File: src/rtl/sh_mem_port_seq_pkg.sv
// =====================================================================
// Module  : sh_mem_port_seq_pkg
// Purpose : shared state encoding, bus-enable codes and entry sizing
//           for the shared-memory port sequencer.
// Rev     : 1.0
// =====================================================================
`default_nettype none

package sh_mem_port_seq_pkg;

  typedef enum logic [0:0] {
    SEQ_ST_IDLE  = 1'b0,
    SEQ_ST_ISSUE = 1'b1
  } seq_state_t;

  localparam logic [1:0] MEM_EN_RD = 2'b01;
  localparam logic [1:0] MEM_EN_WR = 2'b10;

  // FIFO entry layout is {we, addr, wdata}
  function automatic int entry_width(input int addr_size, input int reg_size);
    return 1 + addr_size + reg_size;
  endfunction

endpackage

`default_nettype wire

File: src/rtl/sh_mem_seq_fifo.sv
// =====================================================================
// Module  : sh_mem_seq_fifo
// Purpose : synchronous request FIFO, wrap-around pointers with an
//           extra MSB to tell full from empty.
// Rev     : 1.0
// =====================================================================
`default_nettype none

module sh_mem_seq_fifo #(
  parameter int DEPTH = 4,
  parameter int WIDTH = 8
) (
  input  logic             clk,
  input  logic             reset,
  input  logic             push,
  input  logic             pop,
  input  logic [WIDTH-1:0] wr_data,
  output logic [WIDTH-1:0] rd_data,
  output logic             full,
  output logic             empty,
  output logic             one_left
);

  localparam int c_aw = $clog2(DEPTH);

  logic [WIDTH-1:0] r_mem [DEPTH];
  logic [c_aw:0]    r_wr_ptr;
  logic [c_aw:0]    r_rd_ptr;
  logic [c_aw:0]    w_count;
  logic             w_do_push;
  logic             w_do_pop;

  assign w_count   = r_wr_ptr - r_rd_ptr;
  assign full      = (r_wr_ptr[c_aw] != r_rd_ptr[c_aw]) &&
                     (r_wr_ptr[c_aw-1:0] == r_rd_ptr[c_aw-1:0]);
  assign empty     = (r_wr_ptr == r_rd_ptr);
  assign one_left  = (w_count == (c_aw+1)'(1));
  assign rd_data   = r_mem[r_rd_ptr[c_aw-1:0]];
  assign w_do_push = push & ~full;
  assign w_do_pop  = pop & ~empty;

  always_ff @(posedge clk or negedge reset) begin
    if (!reset) begin
      r_wr_ptr <= '0;
      r_rd_ptr <= '0;
    end else begin
      if (w_do_push) r_wr_ptr <= r_wr_ptr + 1'b1;
      if (w_do_pop)  r_rd_ptr <= r_rd_ptr + 1'b1;
    end
  end

  always_ff @(posedge clk) begin
    if (w_do_push) r_mem[r_wr_ptr[c_aw-1:0]] <= wr_data;
  end

endmodule

`default_nettype wire

File: src/rtl/sh_mem_port_seq.sv
// =====================================================================
// Module  : sh_mem_port_seq
// Purpose : per-core sequencer issuing buffered LSU requests one at a
//           time onto the shared banked-memory bus.
// Options : SH_MEM_SEQ_STATS_EN adds stat_reqs / stat_stall counters.
// Rev     : 1.0
// =====================================================================
`default_nettype none

module sh_mem_port_seq
  import sh_mem_port_seq_pkg::*;
#(
  parameter int ADDR_SIZE  = 8,
  parameter int REG_SIZE   = 8,
  parameter int FIFO_DEPTH = 4,
  parameter int TIMEOUT    = 255
) (
  input  logic                 clk,
  input  logic                 reset,
  input  logic                 req_valid,
  output logic                 req_ready,
  input  logic                 req_we,
  input  logic [ADDR_SIZE-1:0] req_addr,
  input  logic [REG_SIZE-1:0]  req_wdata,
  output logic                 resp_valid,
  output logic                 resp_we,
  output logic [REG_SIZE-1:0]  resp_rdata,
  output logic [1:0]           mem_enable,
  output logic [ADDR_SIZE-1:0] mem_addr,
  output logic [REG_SIZE-1:0]  mem_wr_data,
  input  logic [REG_SIZE-1:0]  mem_rd_data,
  input  logic                 mem_ready,
  output logic                 busy,
  output logic                 timeout_err
`ifdef SH_MEM_SEQ_STATS_EN
  ,
  output logic [31:0]          stat_reqs,
  output logic [31:0]          stat_stall
`endif
);

  localparam int c_entry_w = entry_width(ADDR_SIZE, REG_SIZE);
  localparam int c_cnt_w   = $clog2(TIMEOUT + 1);
  localparam logic [c_cnt_w-1:0] c_timeout = c_cnt_w'(TIMEOUT);

  seq_state_t           r_state;
  seq_state_t           w_state_next;
  logic [c_entry_w-1:0] w_head;
  logic                 w_head_we;
  logic [ADDR_SIZE-1:0] w_head_addr;
  logic [REG_SIZE-1:0]  w_head_wdata;
  logic                 w_full;
  logic                 w_empty;
  logic                 w_one;
  logic                 w_push;
  logic                 w_issue;
  logic                 w_fire;
  logic [c_cnt_w-1:0]   r_wait_cnt;
  logic [c_cnt_w-1:0]   w_wait_next;
  logic                 r_resp_valid;
  logic                 r_resp_we;
  logic [REG_SIZE-1:0]  r_resp_rdata;
  logic                 r_timeout_err;

  assign req_ready = ~w_full;
  assign w_push    = req_valid & ~w_full;
  assign w_issue   = (r_state == SEQ_ST_ISSUE);
  assign w_fire    = w_issue & mem_ready;
  assign {w_head_we, w_head_addr, w_head_wdata} = w_head;

  sh_mem_seq_fifo #(
    .DEPTH (FIFO_DEPTH),
    .WIDTH (c_entry_w)
  ) u_fifo (
    .clk      (clk),
    .reset    (reset),
    .push     (w_push),
    .pop      (w_fire),
    .wr_data  ({req_we, req_addr, req_wdata}),
    .rd_data  (w_head),
    .full     (w_full),
    .empty    (w_empty),
    .one_left (w_one)
  );

  always_comb begin
    w_state_next = r_state;
    mem_enable   = 2'b00;
    mem_addr     = '0;
    mem_wr_data  = '0;
    w_wait_next  = '0;
    case (r_state)
      SEQ_ST_IDLE: begin
        if (!w_empty) w_state_next = SEQ_ST_ISSUE;
      end
      SEQ_ST_ISSUE: begin
        // Dropping enable in the ready cycle keeps the bank from granting twice
        mem_enable  = (w_head_we ? MEM_EN_WR : MEM_EN_RD) & {2{~mem_ready}};
        mem_addr    = w_head_addr;
        mem_wr_data = w_head_wdata;
        if (!mem_ready)
          w_wait_next = (r_wait_cnt == c_timeout) ? c_timeout : r_wait_cnt + 1'b1;
        if (mem_ready && w_one && !w_push) w_state_next = SEQ_ST_IDLE;
      end
      default: w_state_next = SEQ_ST_IDLE;
    endcase
  end

  always_ff @(posedge clk or negedge reset) begin
    if (!reset) begin
      r_state       <= SEQ_ST_IDLE;
      r_wait_cnt    <= '0;
      r_timeout_err <= 1'b0;
      r_resp_valid  <= 1'b0;
      r_resp_we     <= 1'b0;
      r_resp_rdata  <= '0;
    end else begin
      r_state      <= w_state_next;
      r_wait_cnt   <= w_wait_next;
      r_resp_valid <= w_fire;
      if (w_wait_next == c_timeout) r_timeout_err <= 1'b1;
      if (w_fire) begin
        r_resp_we    <= w_head_we;
        r_resp_rdata <= w_head_we ? '0 : mem_rd_data;
      end
    end
  end

  assign resp_valid  = r_resp_valid;
  assign resp_we     = r_resp_we;
  assign resp_rdata  = r_resp_rdata;
  assign timeout_err = r_timeout_err;
  assign busy        = ~w_empty | w_issue;

`ifdef SH_MEM_SEQ_STATS_EN
  logic [31:0] r_stat_reqs;
  logic [31:0] r_stat_stall;

  always_ff @(posedge clk or negedge reset) begin
    if (!reset) begin
      r_stat_reqs  <= '0;
      r_stat_stall <= '0;
    end else begin
      if (w_fire)                r_stat_reqs  <= r_stat_reqs + 32'd1;
      if (w_issue && !mem_ready) r_stat_stall <= r_stat_stall + 32'd1;
    end
  end

  assign stat_reqs  = r_stat_reqs;
  assign stat_stall = r_stat_stall;
`endif

endmodule

`default_nettype wire

File: config.mk
export PLATFORM = asap7
export DESIGN_NAME = sh_mem_port_seq
export DESIGN_NICKNAME = d
export VERILOG_FILES = /design/src/rtl/sh_mem_port_seq_pkg.sv /design/src/rtl/sh_mem_seq_fifo.sv /design/src/rtl/sh_mem_port_seq.sv
export SDC_FILE = /design/constraint.sdc
export NUM_CORES = 1
export LEC_CHECK = 0
export CAP_MARGIN = 10
export CORE_UTILIZATION = 62
export CORNER = BC
export CTS_CLUSTER_DIAMETER = 10
export CTS_CLUSTER_SIZE = 14
export DETAILED_ROUTE_END_ITERATION = 8
export DONT_BUFFER_PORTS = 1
export HOLD_SLACK_MARGIN = 10.0
export PLACE_DENSITY = 0.8
export SLEW_MARGIN = 20
export SYNTH_ARGS = -nofsm -noshare
export SYNTH_HDL_FRONTEND = slang
export SYNTH_HIERARCHICAL = 1
export SYNTH_MINIMUM_KEEP_SIZE = 0
export SYNTH_SLANG_ARGS = --single-unit
export TNS_END_PERCENT = 5
File: constraint.sdc
# times in ps, capacitances in fF
create_clock -name clk -period 310 [get_ports clk]
set_input_delay 0 -clock clk [delete_from_list [all_inputs] [get_ports clk]]
set_output_delay 0 -clock clk [all_outputs]
set_load 5 [all_outputs]
## Word level (Yosys, flattened, before mapping)

Memory sizes are Yosys's and may differ from the RTL's.
Index checks and enable logic that the tools add are counted.

- Memories kept: 1
- Memory bits (writable): 68
- Bits of input ports: 29
- Output and inout bits: 31
- Word-level logic and storage cells: 46
- Register bits: 26

- Multiplexer cells: 13
- Reductions and logical operators: 4
- Bitwise logic cells: 10
- Eq/ne operators: 6
- Add/sub/neg operators: 4

Memories:

| name | words | bits a word | read ports | clocked after memory_dff | write ports | line | source |
|---|---|---|---|---|---|---|---|
| u_fifo.r_mem | 4 | 17 | 1 | 0 | 1 | sh_mem_seq_fifo.sv:26 | `logic [WIDTH-1:0] r_mem [DEPTH];` |

Operator list:

| operator | count |
|---|---|
| $mux 8 | 6 |
| $eq 8x8->1 const B | 2 |
| $add 8x1->8 const B | 1 |
| $add 3x1->3 const B | 2 |
| $and 1x1->1 | 4 |
| $mux 1 | 4 |
| $mux 2 | 2 |
| $not 1->1 | 4 |
| $eq 3x1->1 const B | 1 |
| $eq 3x3->1 | 1 |
| $logic_and 1x1->1 | 3 |
| $sub 3x3->3 | 1 |
| $and 2x2->2 | 1 |
| $eq 2x2->1 | 1 |
| $pmux 1 s2 | 1 |
| $logic_not 1->1 | 1 |
| $ne 1x1->1 | 1 |
| $or 1x1->1 | 1 |

## Logic depth before layout (Yosys ltp)

Gate-level depths: netlist (run 1).

- Word-level depth: 8
- Mapped depth: 11
- Gate-level depth less buffers: 8

## Modules after synthesis

The synthesis (run 1) kept the hierarchy.

By module, submodules not included:

| module | instances | cells each | sequential area each (µm²) | area each (µm²) |
|---|---|---|---|---|
| sh_mem_seq_fifo | 1 | 353 | 22.103 | 50.039 |
| sh_mem_port_seq | 1 | 127 | 7.582 | 16.723 |

## Worst setup path after synthesis (run 1)

Ideal clock, no wire load.

- Path kind: register to register
- Start: register u_fifo.r_wr_ptr[1]
- End: memory u_fifo/r_mem[1][1] in the netlist's numbering
- Required time: 294.6 ps
- Clock period less this slack: 278.8 ps
- Setup time: 15.4 ps
- Path buffers: 3
- Arrival: 263.4 ps
- Cell stages (with the launch flop): 12
- Slack: 31.2 ps
- Cell sequence: DFFASRHQNx1 BUFx6f XOR2x1 OR3x2 INVx1 INVx1 AND2x2 BUFx2 AND3x1 NAND2x1 BUFx2 AO32x1

- Cells in the longest elaborated chain, start to end: 7

RTL lines:

| element | line | source |
|---|---|---|
| from (decl) | sh_mem_seq_fifo.sv:27 | `logic [c_aw:0] r_wr_ptr;` |
| from (signal assigned) | sh_mem_seq_fifo.sv:47 | `if (w_do_push) r_wr_ptr <= r_wr_ptr + 1'b1;` |
| $eq 2x2->1 | sh_mem_seq_fifo.sv:35 | `(r_wr_ptr[c_aw-1:0] == r_rd_ptr[c_aw-1:0]);` |
| $logic_and 1x1->1 | sh_mem_seq_fifo.sv:34 | `assign full = (r_wr_ptr[c_aw] != r_rd_ptr[c_aw]) &&` |
| named net w_full | sh_mem_port_seq.sv:52 | `logic w_full;` |
| $not 1->1 | - |  |
| named net req_ready | sh_mem_port_seq.sv:21 | `output logic req_ready,` |
| $and 1x1->1 | sh_mem_port_seq.sv:66 | `assign w_push = req_valid & ~w_full;` |
| named net w_push | sh_mem_port_seq.sv:55 | `logic w_push;` |
| $and 1x1->1 | sh_mem_seq_fifo.sv:39 | `assign w_do_push = push & ~full;` |
| $mux 1 | sh_mem_seq_fifo.sv:53 | `if (w_do_push) r_mem[r_wr_ptr[c_aw-1:0]] <= wr_data;` |
| $mux 1 (not written as such) | sh_mem_seq_fifo.sv:53 |  |
| to (decl) | sh_mem_seq_fifo.sv:26 |  |

The timed path passes the listed nets, and every way through them passes these cells.

## Worst setup path after layout (run 1)

- Start: register u_fifo.r_rd_ptr[0]
- End: output mem_enable[1]

- Cells in the longest elaborated chain, start to end: 4

RTL lines:

| element | line | source |
|---|---|---|
| from (decl) | sh_mem_seq_fifo.sv:28 | `logic [c_aw:0] r_rd_ptr;` |
| from (signal assigned) | sh_mem_seq_fifo.sv:48 | `if (w_do_pop) r_rd_ptr <= r_rd_ptr + 1'b1;` |
| $mem_v2 4x17 | - |  |
| named net w_head[16] | sh_mem_port_seq.sv:48 | `logic [c_entry_w-1:0] w_head;` |
| $mux 2 | sh_mem_port_seq.sv:98 | `mem_enable = (w_head_we ? MEM_EN_WR : MEM_EN_RD) & {2{~mem_ready}};` |
| $and 2x2->2 | sh_mem_port_seq.sv:98 |  |
| $mux 2 | sh_mem_port_seq.sv:92 | `case (r_state)` |
| to (decl) | sh_mem_port_seq.sv:28 | `output logic [1:0] mem_enable,` |

The timed path passes the listed nets, and every way through them passes these cells.

==> parameters.txt, run 1 <==
Parameter                              Value

Outcome
  Result of the run ... finished, final reports clean

Finish
  # nets final ... 700
  Most common library cell in the layout ignoring fill and taps ... BUFx2_ASAP7_75t_R
  Final antenna diode count ... 0
  Top library cells by usage in the layout, fill and taps aside ... BUFx2_ASAP7_75t_R, DFFHQNx1_ASAP7_75t_R, INVx1_ASAP7_75t_R
  Layout Area Growth over Synthesis ... 23.5%
  Share of post-route cells with drive strength above 1 ... 43.1%
  Post-route non-filler standard cell count ... 751
  Post-layout util ... 77.9%

STA
  Unrepaired setup endpoints after global routing ... no
  Tightest Pin Transition ... 97.9 ps
  Setup WS post-layout ... 17.3 ps
  Slew Limit Headroom ... 69.4%
  Shortest period the worst path allows ... 293 ps
  Pins over their slew limit ... 0
  Final Hold Vio Count ... 0
  Aggregate negative setup slack ... 0 ps
  Maximum clock skew at final layout ... 3.94 ps
  Setup violators final ... 0
  Portion of the clock cycle consumed by the worst path in the final layout ... 94.4%
  FMAX ... 3.42 GHz

Place
  Port Buffer Count ... 0
  Worst-case setup slack after placement ... 35.0 ps
  Half-perimeter wire length after placement ... 823 um
  Total instance count after detailed placement ... 555
  GP Congestion ... 0.537

Critical path
  Path depth of the worst reg2reg path ... 9
  Slowest stage delay, CP ... 50 ps
  Total stage count of the critical path ... 6
  Startpoint type of the worst setup path ... flop
  Data required time of the worst path ... 310 ps
  Highest fanout seen on the critical path ... 38
  Element type at the critical path end ... output pin
  Crit Path Class ... flop to output pin
  Reg2reg start ... u_fifo/r_wr_ptr[0]
  CP top delay family ... buffers and inverters
  Critical Path AT ... 293 ps
  Sum of buffers and inverters on the critical path ... 3
  Crit path capture ... mem_enable[1]
  Endpoint of the worst register-to-register path ... u_fifo/r_mem[1][7]
  Worst setup startpoint ... u_fifo/r_rd_ptr[0]
  Worst setup slack for register-to-register paths ... 19 ps
  Cell at the slowest stage of the critical path ... DFFASRHQNx1_ASAP7_75t_R
  Worst path cell trace ... BUFx3 > INVx1 > BUFx3 > OA21x2 > AO21x1 > AND2x2
  Crit-path most repeated cell ... BUFx3_ASAP7_75t_R

Worst hold path
  Number of cells on the worst hold path ... 6
  Type of the tightest min-delay check ... input pin to flop

Floorplanning
  Initial standard-cell utilization of the core ... 63.1%
  Placeable Area ... 106 um^2
  Number of top-level pins ... 60
  Die ar. ... 153 um^2
  Vertical die dimension ... 12.4 um
  X dimension of the die ... 12.4 um
  Standard-cell row count ... 38

Drt
  DR pass1 iterations ... 4
  Wire length on M2 ... 487 um
  M3 WL post-DR ... 734 um
  Antenna Violating Nets Remaining ... 0
  Highest signal layer in the routed design ... M5
  Sum of routed wire length over all layers ... 1440 um
  Wire length on M4 ... 167 um
  Post-DR wirelength/cell ... 1.92 um
  Post-detailed-route DRC marker count ... 0
  Detailed Route Iter0 Violations ... 71
  Total number of vias ... 5157
  Detailed-route vias per instance ... 6.87

Global route
  First-pass GRT wire length ... 2150 um
  Combined global-route utilization of all metal layers ... 10.9%
  Pin count of the biggest net entering global routing ... 39
  Global-route congestion overflow total ... 0
  Via count of the first global-routing pass ... 4589

Logic synthesis
  Yosys warnings ... 33
  Combined area of all synthesized cells ... 66.8 um^2
  Syn avg cell area ... 0.139 um^2
  Post-synthesis instance total ... 480
  Library cells used by synthesis ... 39
  Dominant synthesized flop cell ... DFFHQNx1_ASAP7_75t_R
  Post-synthesis async set-or-reset flop share ... 27.7%
  Seq/Total Area, Yosys ... 44.5%
  Count of state elements after synthesis ... 94

Clock tree
  Clock insertion delay at the later pin of the skew report ... 50 ps
  Worst-path clk slew ... 32 ps
  Number of levels the H-tree was split into ... 3
  Clock tree from TritonCTS ... done
  Clock Path Buffers ... 2
  Hold-fix buffers at CTS ... 115
  TritonCTS Sinks ... 94
  CTS root buffer ... BUFx2_ASAP7_75t_R
  Total setup buffers inserted after CTS ... 0
  Number of buffers added by the clock tree synthesis step ... 9
  Post-CTS resize count ... 0

Pwr
  Total design power ... 2.96 mW
  PD cells ... 35900 mW/mm^2
  Leakage power total ... 44.9 nW
  Peak ir drop on the vdd network ... 0.0122 V

Job
  Number of max-capacitance violations reported ... 0
[final cells by class]
cell class | count | area (um^2)
tie | 26 | 1.14
sequential | 94 | 29.7
multi-input combinational | 279 | 30.4
clock inverter | 3 | 0.248
timing repair buffer | 193 | 14.3
inverter | 67 | 2.93
tap | 76 | 2.22
clock buffer | 13 | 1.62
fill | 442 | 23.3
[stage by stage]
step           instance area (um^2)  hold WS, ps
4_1_cts                        77.7        -47.2
5_1_grt                        82.5         10.0
2_1_floorplan                  67.8        -16.9
3_5_place_dp                   67.5        -16.3
6_report                       82.5         13.2
3_3_place_gp                   67.5        -16.4
[synthesized netlist by cell type, drive strengths merged, types with 8 or more instances]
master     count  area, um^2
NAND2         55        4.81
AO21          20        1.75
INV           67        2.93
OAI22         35        5.10
NOR2           8       0.700
OAI21         11        1.28
OR3           11        1.08
DFFHQN        68        19.8
AO32          33        3.85
BUF           38        3.67
OA211         18        2.10
AND3          10       0.904
DFFASRHQN     26        9.86
OA21          22        2.25
AND2          22        1.92
OR4           10        1.04
[worst min path at each step]
stage | from | endpoint | slack (ps)
2_1_floorplan | reset | r_state | -17
3_3_place_gp | reset | resp_rdata[5] | -16
3_5_place_dp | reset | resp_rdata[5] | -16
4_1_cts | mem_ready | r_wait_cnt[7] | -47
5_1_grt | req_wdata[3] | u_fifo/r_mem[2][3] | 10
6_report | req_wdata[3] | u_fifo/r_mem[2][3] | 13
[power breakdown]
part / leakage, nW / switching (mW) / internal (mW) / total (mW)
clock: 1.49 / 0.157 / 0.133 / 0.290
combinational: 29.9 / 0.926 / 0.776 / 1.70
sequential: 13.5 / 0.159 / 0.813 / 0.972
total: 44.9 / 1.24 / 1.72 / 2.96
[cells by family after synthesis]
| family | after synthesis | synth area share (%) |
|---|---|---|
| other cells | 2 | 0.131 |
| simple gates | 124 | 17.3 |
| xor+xnor | 11 | 2.71 |
| flops | 94 | 44.5 |
| buf+inv | 105 | 9.89 |
| fa+ha+maj | 1 | 0.306 |
| compound gates | 143 | 25.2 |
[layer usage]
layer / global-route usage [%] / vias to the layer above
M1: - / 1996
M2: 24.4 / 2735
M3: 22.4 / 370
M4: 2.84 / 56
M5: 3.97 / 0
M6: 0 / 0
M7: 0 / -
[worst reg2reg max path: stages (launching register included)]
cell and delay, ps:
DFFASRHQNx1_ASAP7_75t_R 58, XOR2x2_ASAP7_75t_R 29, OR3x2_ASAP7_75t_R 29, INVx1_ASAP7_75t_R 8, INVx1_ASAP7_75t_R 7, AND2x2_ASAP7_75t_R 31, AND3x1_ASAP7_75t_R 24, NAND2x1_ASAP7_75t_R 45
AO32x1_ASAP7_75t_R 36, BUFx2_ASAP7_75t_R 15
[registers in the layout (all words and copies together) (netlist names)]
signal and flops:
u_fifo/r_mem 68, r_wait_cnt 8, resp_rdata 8, u_fifo/r_rd_ptr 3, u_fifo/r_wr_ptr 3, r_state 1, resp_valid 1, resp_we 1
timeout_err 1
Power figures use the tool's default switching activity.
==> run 2: changes to the inputs <==
- CORE_UTILIZATION: 62 -> 28
- PLACE_DENSITY: 0.8 -> default
- clock period: 310 -> 350 ps (I/O delays scaled with it)
==> run 2 against run 1 <==
Net effect: via count increased by 1.1%; sequential cell count unchanged; worst setup slack improved by 19 ps; die area increased by 99%; hold slack got worse by 1.7 ps; routed wire length increased by 6.9%; clock power decreased by 2%; total power decreased by 9.9%; clock skew decreased by 0.84 ps; critical endpoint is now mem_addr[1]; largest cell class unchanged.
==> parameters.txt, run 2 (synthesized netlist as in run 1, its figures left out) <==
Parameter                              Value

Outcome
  Result of the run ... finished, final reports clean

Global route
  First-pass GRT wire length ... 2290 um
  Via count of the first global-routing pass ... 4583
  Combined global-route utilization of all metal layers ... 5.96%
  Global-route congestion overflow total ... 0
  Pin count of the biggest net entering global routing ... 43

Drt
  Sum of routed wire length over all layers ... 1540 um
  Detailed Route Iter0 Violations ... 98
  M3 WL post-DR ... 805 um
  Total number of vias ... 5212
  Post-DR wirelength/cell ... 1.97 um
  Wire length on M2 ... 578 um
  Post-detailed-route DRC marker count ... 0
  DR pass1 iterations ... 4
  Wire length on M4 ... 133 um
  Detailed-route vias per instance ... 6.66
  Antenna Violating Nets Remaining ... 0

Critical path
  Slowest stage delay, CP ... 48 ps
  Path depth of the worst reg2reg path ... 8
  Cell at the slowest stage of the critical path ... DFFASRHQNx1_ASAP7_75t_R
  Data required time of the worst path ... 350 ps
  Crit-path most repeated cell ... BUFx3_ASAP7_75t_R
  Worst setup slack for register-to-register paths ... 69 ps
  Critical Path AT ... 314 ps
  Crit Path Class ... flop to output pin
  Endpoint of the worst register-to-register path ... resp_rdata[3]
  Highest fanout seen on the critical path ... 38
  Startpoint type of the worst setup path ... flop
  Worst path cell trace ... BUFx3 > INVx1 > BUFx3 > NAND2x1 > OA21x2 > AO21x1 > AND2x2
  Element type at the critical path end ... output pin
  Reg2reg start ... u_fifo/r_rd_ptr[0]

STA
  Unrepaired setup endpoints after global routing ... no
  Tightest Pin Transition ... 189 ps
  Aggregate negative setup slack ... 0 ps
  Shortest period the worst path allows ... 314 ps
  Final Hold Slack ... 11.5 ps
  Setup violators final ... 0
  Slew Limit Headroom ... 40.8%
  Portion of the clock cycle consumed by the worst path in the final layout ... 89.7%
  Maximum clock skew at final layout ... 3.10 ps
  Setup WS post-layout ... 36.2 ps
  Final Hold Vio Count ... 0
  FMAX ... 3.19 GHz
  Pins over their slew limit ... 0

Floorplanning
  Standard-cell row count ... 56
  Placeable Area ... 233 um^2
  Die ar. ... 304 um^2
  Vertical die dimension ... 17.4 um
  Number of top-level pins ... 60
  X dimension of the die ... 17.4 um
  Initial standard-cell utilization of the core ... 28.7%

Clock tree
  Hold-fix buffers at CTS ... 122
  Worst-path clk slew ... 22 ps
  Total setup buffers inserted after CTS ... 0
  TritonCTS Sinks ... 94
  Clock tree from TritonCTS ... done
  Number of levels the H-tree was split into ... 3
  Clock insertion delay at the later pin of the skew report ... 49 ps
  CTS root buffer ... BUFx4_ASAP7_75t_R
  Clock Path Buffers ... 2
  Number of buffers added by the clock tree synthesis step ... 9
  Post-CTS resize count ... 0

Job
  Number of max-capacitance violations reported ... 0

Pwr
  Part of the total power dissipated in sequential elements ... 32.0%
  Peak ir drop on the vdd network ... 0.00985 V
  Leakage power total ... 44.8 nW
  PD cells ... 32000 mW/mm^2
  Net switching share of the total power ... 41.9%
  Clk network pwr share ... 10.6%
  Combinational share of power ... 57.3%
  P_int ... 1.55 mW
  Switching Power ... 1.12 mW

Worst hold path
  Min-Delay Startpoint ... mem_ready
  Type of the tightest min-delay check ... input pin to flop
  Number of cells on the worst hold path ... 5
  Endpoint of the worst hold-timing path ... r_wait_cnt[5]

Finish
  Final antenna diode count ... 0
  Share of post-route cells with drive strength above 1 ... 42.8%
  Layout Area Growth over Synthesis ... 24.9%
  # nets final ... 696
  Number of flip-flops under the largest register name ... 68
  Most common library cell in the layout ignoring fill and taps ... BUFx2_ASAP7_75t_R
  Top library cells by usage in the layout, fill and taps aside ... BUFx2_ASAP7_75t_R, DFFHQNx1_ASAP7_75t_R, INVx1_ASAP7_75t_R

Place
  GP Congestion ... 0.509
  Worst-case setup slack after placement ... 79.3 ps
  Port Buffer Count ... 0
  Half-perimeter wire length after placement ... 927 um
==> run 2: cell types whose count changed in the layout (fill, tap and decap cells not counted) <==
cell / delta
BUFx4_ASAP7_75t_R: +9
BUFx2_ASAP7_75t_R: -8
BUFx3_ASAP7_75t_R: -4
INVx6_ASAP7_75t_R: +3
BUFx4f_ASAP7_75t_R: -1
BUFx8_ASAP7_75t_R: -1
INVx3_ASAP7_75t_R: -1
INVx5_ASAP7_75t_R: -1
==> run 2: per-layer routing <==
layer / part of all wire [%] / vias to the layer above / GRT usage, %
M1: - / 1988 / -
M2: 37 / 2878 / 12.9
M3: 52 / 313 / 12.6
M4: 8.6 / 33 / 2.11
M5: 1.6 / 0 / 1.26
M6: 0 / 0 / 0
M7: 0 / - / 0
==> run 2: worst max path at each step <==
stage                                   from                 end  cells after the start  slack (ps)
after floorplan           u_fifo/r_wr_ptr[1]  u_fifo/r_mem[1][1]                     11          71
after global placement    u_fifo/r_wr_ptr[1]  u_fifo/r_mem[1][9]                      9          82
after detailed placement  u_fifo/r_wr_ptr[1]  u_fifo/r_mem[0][4]                      9          79
after CTS                 u_fifo/r_rd_ptr[0]      mem_wr_data[1]                      7          38
after global routing      u_fifo/r_rd_ptr[0]         mem_addr[1]                      7          24
final                     u_fifo/r_rd_ptr[0]         mem_addr[1]                      7          36
==> run 2: power groups by stage <==
stage / sequential, mW / combinational, mW / clock [mW]
final: 0.856 / 1.53 / 0.284
after global routing: 0.867 / 1.60 / 0.299
after CTS: 0.856 / 1.49 / 0.287
after detailed placement: 0.872 / 1.36 / 0
after global placement: 0.869 / 1.35 / 0
after floorplan: 0.853 / 1.30 / 0
==> run 2: area by class of cell <==
class                   instances  area [um^2]
inverters                      67         2.93
fillers                      1064          149
tie cells                      26         1.14
clock buffers                  12         1.66
multi-input cells             279         30.4
repair buffers                189         13.9
well taps                     112         3.27
flip-flops and latches         94         29.7
clock inverters                 4        0.423
==> run 2: metrics by stage <==
step	area (um^2)	util, %	instances	power [mW]
6_report	83.4	35.8	783	2.67
5_1_grt	83.4	35.8	783	2.76
3_3_place_gp	68.2	29.3	587	2.22
4_1_cts	79.2	34.0	725	2.63
3_5_place_dp	68.2	29.3	587	2.23
2_1_floorplan	67.8	-	504	2.16
==> run 2: worst max-delay path: cells and delay by family (launching register included) <==
| family | cells | cell delay (ps) |
|---|---|---|
| AND/OR/NAND/NOR | 2 | 43 |
| buffers and inverters | 3 | 129 |
| AO/OA/AOI/OAI | 2 | 32 |
| flip-flops | 1 | 48 |
==> run 3: changes to the inputs <==
- clock period: 350 -> 290 ps (I/O delays scaled with it)
==> run 3 against run 2 <==
Net effect: clock-buffer cell count is the same; via count shrank 2.7%; sequential share of layout area shrank 0.68 points; core utilization grew 0.70 points; clock skew grew 0.78 ps; hold slack gained 2.9 ps; register-to-register slack lost 52 ps; critical path depth shrank 1; combinational power grew 22%; global-route usage is essentially flat; critical path type unchanged; highest routed layer unchanged.
==> parameters.txt, run 3 (synthesized netlist as in run 1, its figures left out) <==
Parameter                              Value

Drt
  Post-DR wirelength/cell ... 1.92 um
  Detailed-route vias per instance ... 6.43
  M3 WL post-DR ... 771 um
  Total number of vias ... 5073
  Post-detailed-route DRC marker count ... 0
  Antenna Violating Nets Remaining ... 0
  Detailed Route Iter0 Violations ... 84
  Sum of routed wire length over all layers ... 1520 um
  Wire length on M2 ... 588 um
  DR pass1 iterations ... 4
  Wire length on M4 ... 128 um

Pwr
  Switching Power ... 1.35 mW
  Net switching share of the total power ... 41.3%
  PD cells ... 38600 mW/mm^2
  Peak ir drop on the vdd network ... 0.0108 V
  P_int ... 1.93 mW
  Combinational share of power ... 56.6%
  Part of the total power dissipated in sequential elements ... 31.5%
  Total design power ... 3.28 mW
  Clk network pwr share ... 11.9%
  Leakage power total ... 46.0 nW

Global route
  Combined global-route utilization of all metal layers ... 5.93%
  Pin count of the biggest net entering global routing ... 40
  First-pass GRT wire length ... 2300 um
  Global-route congestion overflow total ... 0
  Via count of the first global-routing pass ... 4623

Finish
  Top library cells by usage in the layout, fill and taps aside ... BUFx2_ASAP7_75t_R, DFFHQNx1_ASAP7_75t_R, INVx1_ASAP7_75t_R
  Share of post-route cells with drive strength above 1 ... 43.3%
  Layout Area Growth over Synthesis ... 27.4%
  Number of flip-flops under the largest register name ... 68
  # nets final ... 702
  Most common library cell in the layout ignoring fill and taps ... BUFx2_ASAP7_75t_R
  Post-route non-filler standard cell count ... 789
  Final instance area ... 85.0 um^2
  Final antenna diode count ... 0

Critical path
  Highest fanout seen on the critical path ... 21
  Critical Path AT ... 275 ps
  Element type at the critical path end ... output pin
  Startpoint type of the worst setup path ... flop
  Data required time of the worst path ... 290 ps
  Crit Path Class ... flop to output pin

Place
  Port Buffer Count ... 0
  Total placed instance area ... 68.7 um^2
  Half-perimeter wire length after placement ... 940 um
  GP Congestion ... 0.499
  Total instance count after detailed placement ... 592

Clock tree
  Clock Path Buffers ... 2
  TritonCTS Sinks ... 94
  Worst-path clk slew ... 24 ps
  CTS root buffer ... BUFx4_ASAP7_75t_R
  Clock tree from TritonCTS ... done
  Total setup buffers inserted after CTS ... 0
  Number of buffers added by the clock tree synthesis step ... 9
  Number of levels the H-tree was split into ... 3
  Clock insertion delay at the later pin of the skew report ... 50 ps

STA
  Setup violators final ... 0
  Portion of the clock cycle consumed by the worst path in the final layout ... 94.8%
  Slew Limit Headroom ... 67.2%
  Pins over their slew limit ... 0
  Tightest Pin Transition ... 105 ps
  Final Hold Slack ... 14.4 ps
  Shortest period the worst path allows ... 275 ps
  Maximum clock skew at final layout ... 3.88 ps
  Aggregate negative setup slack ... 0 ps
  FMAX ... 3.64 GHz
  Unrepaired setup endpoints after global routing ... no
  Final Hold Vio Count ... 0

Floorplanning
  Initial standard-cell utilization of the core ... 28.7%
  Placeable Area ... 233 um^2
  Standard-cell row count ... 56
  X dimension of the die ... 17.4 um
  Die ar. ... 304 um^2
  Number of top-level pins ... 60
  Vertical die dimension ... 17.4 um

Outcome
  Result of the run ... finished, final reports clean

Job
  Number of max-capacitance violations reported ... 0

Worst hold path
  Type of the tightest min-delay check ... input pin to flop
-- run 3: through the flow --
stage          worst slack (ps)  util [%]
2_1_floorplan              11.2         -
3_3_place_gp               43.5      29.5
3_5_place_dp               40.3      29.5
4_1_cts                    12.7      34.7
5_1_grt                    2.32      36.5
6_report                   15.1      36.5
-- run 3: area by class of cell --
type,count,area [um^2]
timing repair buffer,195,14.5
tie,26,1.14
inverter,67,2.93
sequential,94,29.7
clock inverter,4,1.06
clock buffer,12,2.03
fill,1078,148
tap,112,3.27
multi-input combinational,279,30.4
-- run 3: path summary, 6_finish.rpt --
| kind | startpoint | endpoint | slack [ps] | cells after the start |
|---|---|---|---|---|
| worst min register to register | u_fifo/r_mem[1][10] | u_fifo/r_mem[1][10] | 36 | 1 |
| min in group asynchronous | reset | r_wait_cnt[2] | 19 | 6 |
| worst max-delay path | u_fifo/r_rd_ptr[1] | mem_addr[2] | 15 | 6 |
| worst min-delay path | req_wdata[5] | u_fifo/r_mem[0][5] | 14 | 7 |
| max in group asynchronous | reset | resp_valid | 249 | 6 |
| worst max register to register | u_fifo/r_wr_ptr[0] | u_fifo/r_mem[0][10] | 17 | 10 |
-- run 3: per-layer routing --
layer	vias to the layer above	global-route usage (%)	part of all wire, %
M1	2000	-	-
M2	2775	13.4	39
M3	270	12.2	51
M4	28	1.98	8.4
M5	0	1.24	1.8
M6	0	0	0
M7	-	0	0
-- run 3: what timing repair did --
| item | CTS | global route |
|---|---|---|
| gates resized for setup | 0 | 0 |
| endpoints found under the hold margin | 119 | 38 |
| hold buffers | 123 | 58 |
| setup endpoints to repair | 0 | 0 |
-- run 3: worst max-delay path, cell delays in order, from the launching register on --
cell                     delay, ps
DFFASRHQNx1_ASAP7_75t_R         50
BUFx3_ASAP7_75t_R               30
INVx1_ASAP7_75t_R               40
BUFx3_ASAP7_75t_R               32
OA211x2_ASAP7_75t_R             31
AO21x1_ASAP7_75t_R              16
AND2x2_ASAP7_75t_R              21
-- run 3: power by group through the flow --
stage / clock network, mW / logic (mW) / registers (mW)
2_1_floorplan: 0 / 1.57 / 1.03
3_3_place_gp: 0 / 1.64 / 1.05
3_5_place_dp: 0 / 1.65 / 1.05
4_1_cts: 0.396 / 1.81 / 1.03
5_1_grt: 0.410 / 1.94 / 1.05
6_report: 0.392 / 1.86 / 1.04
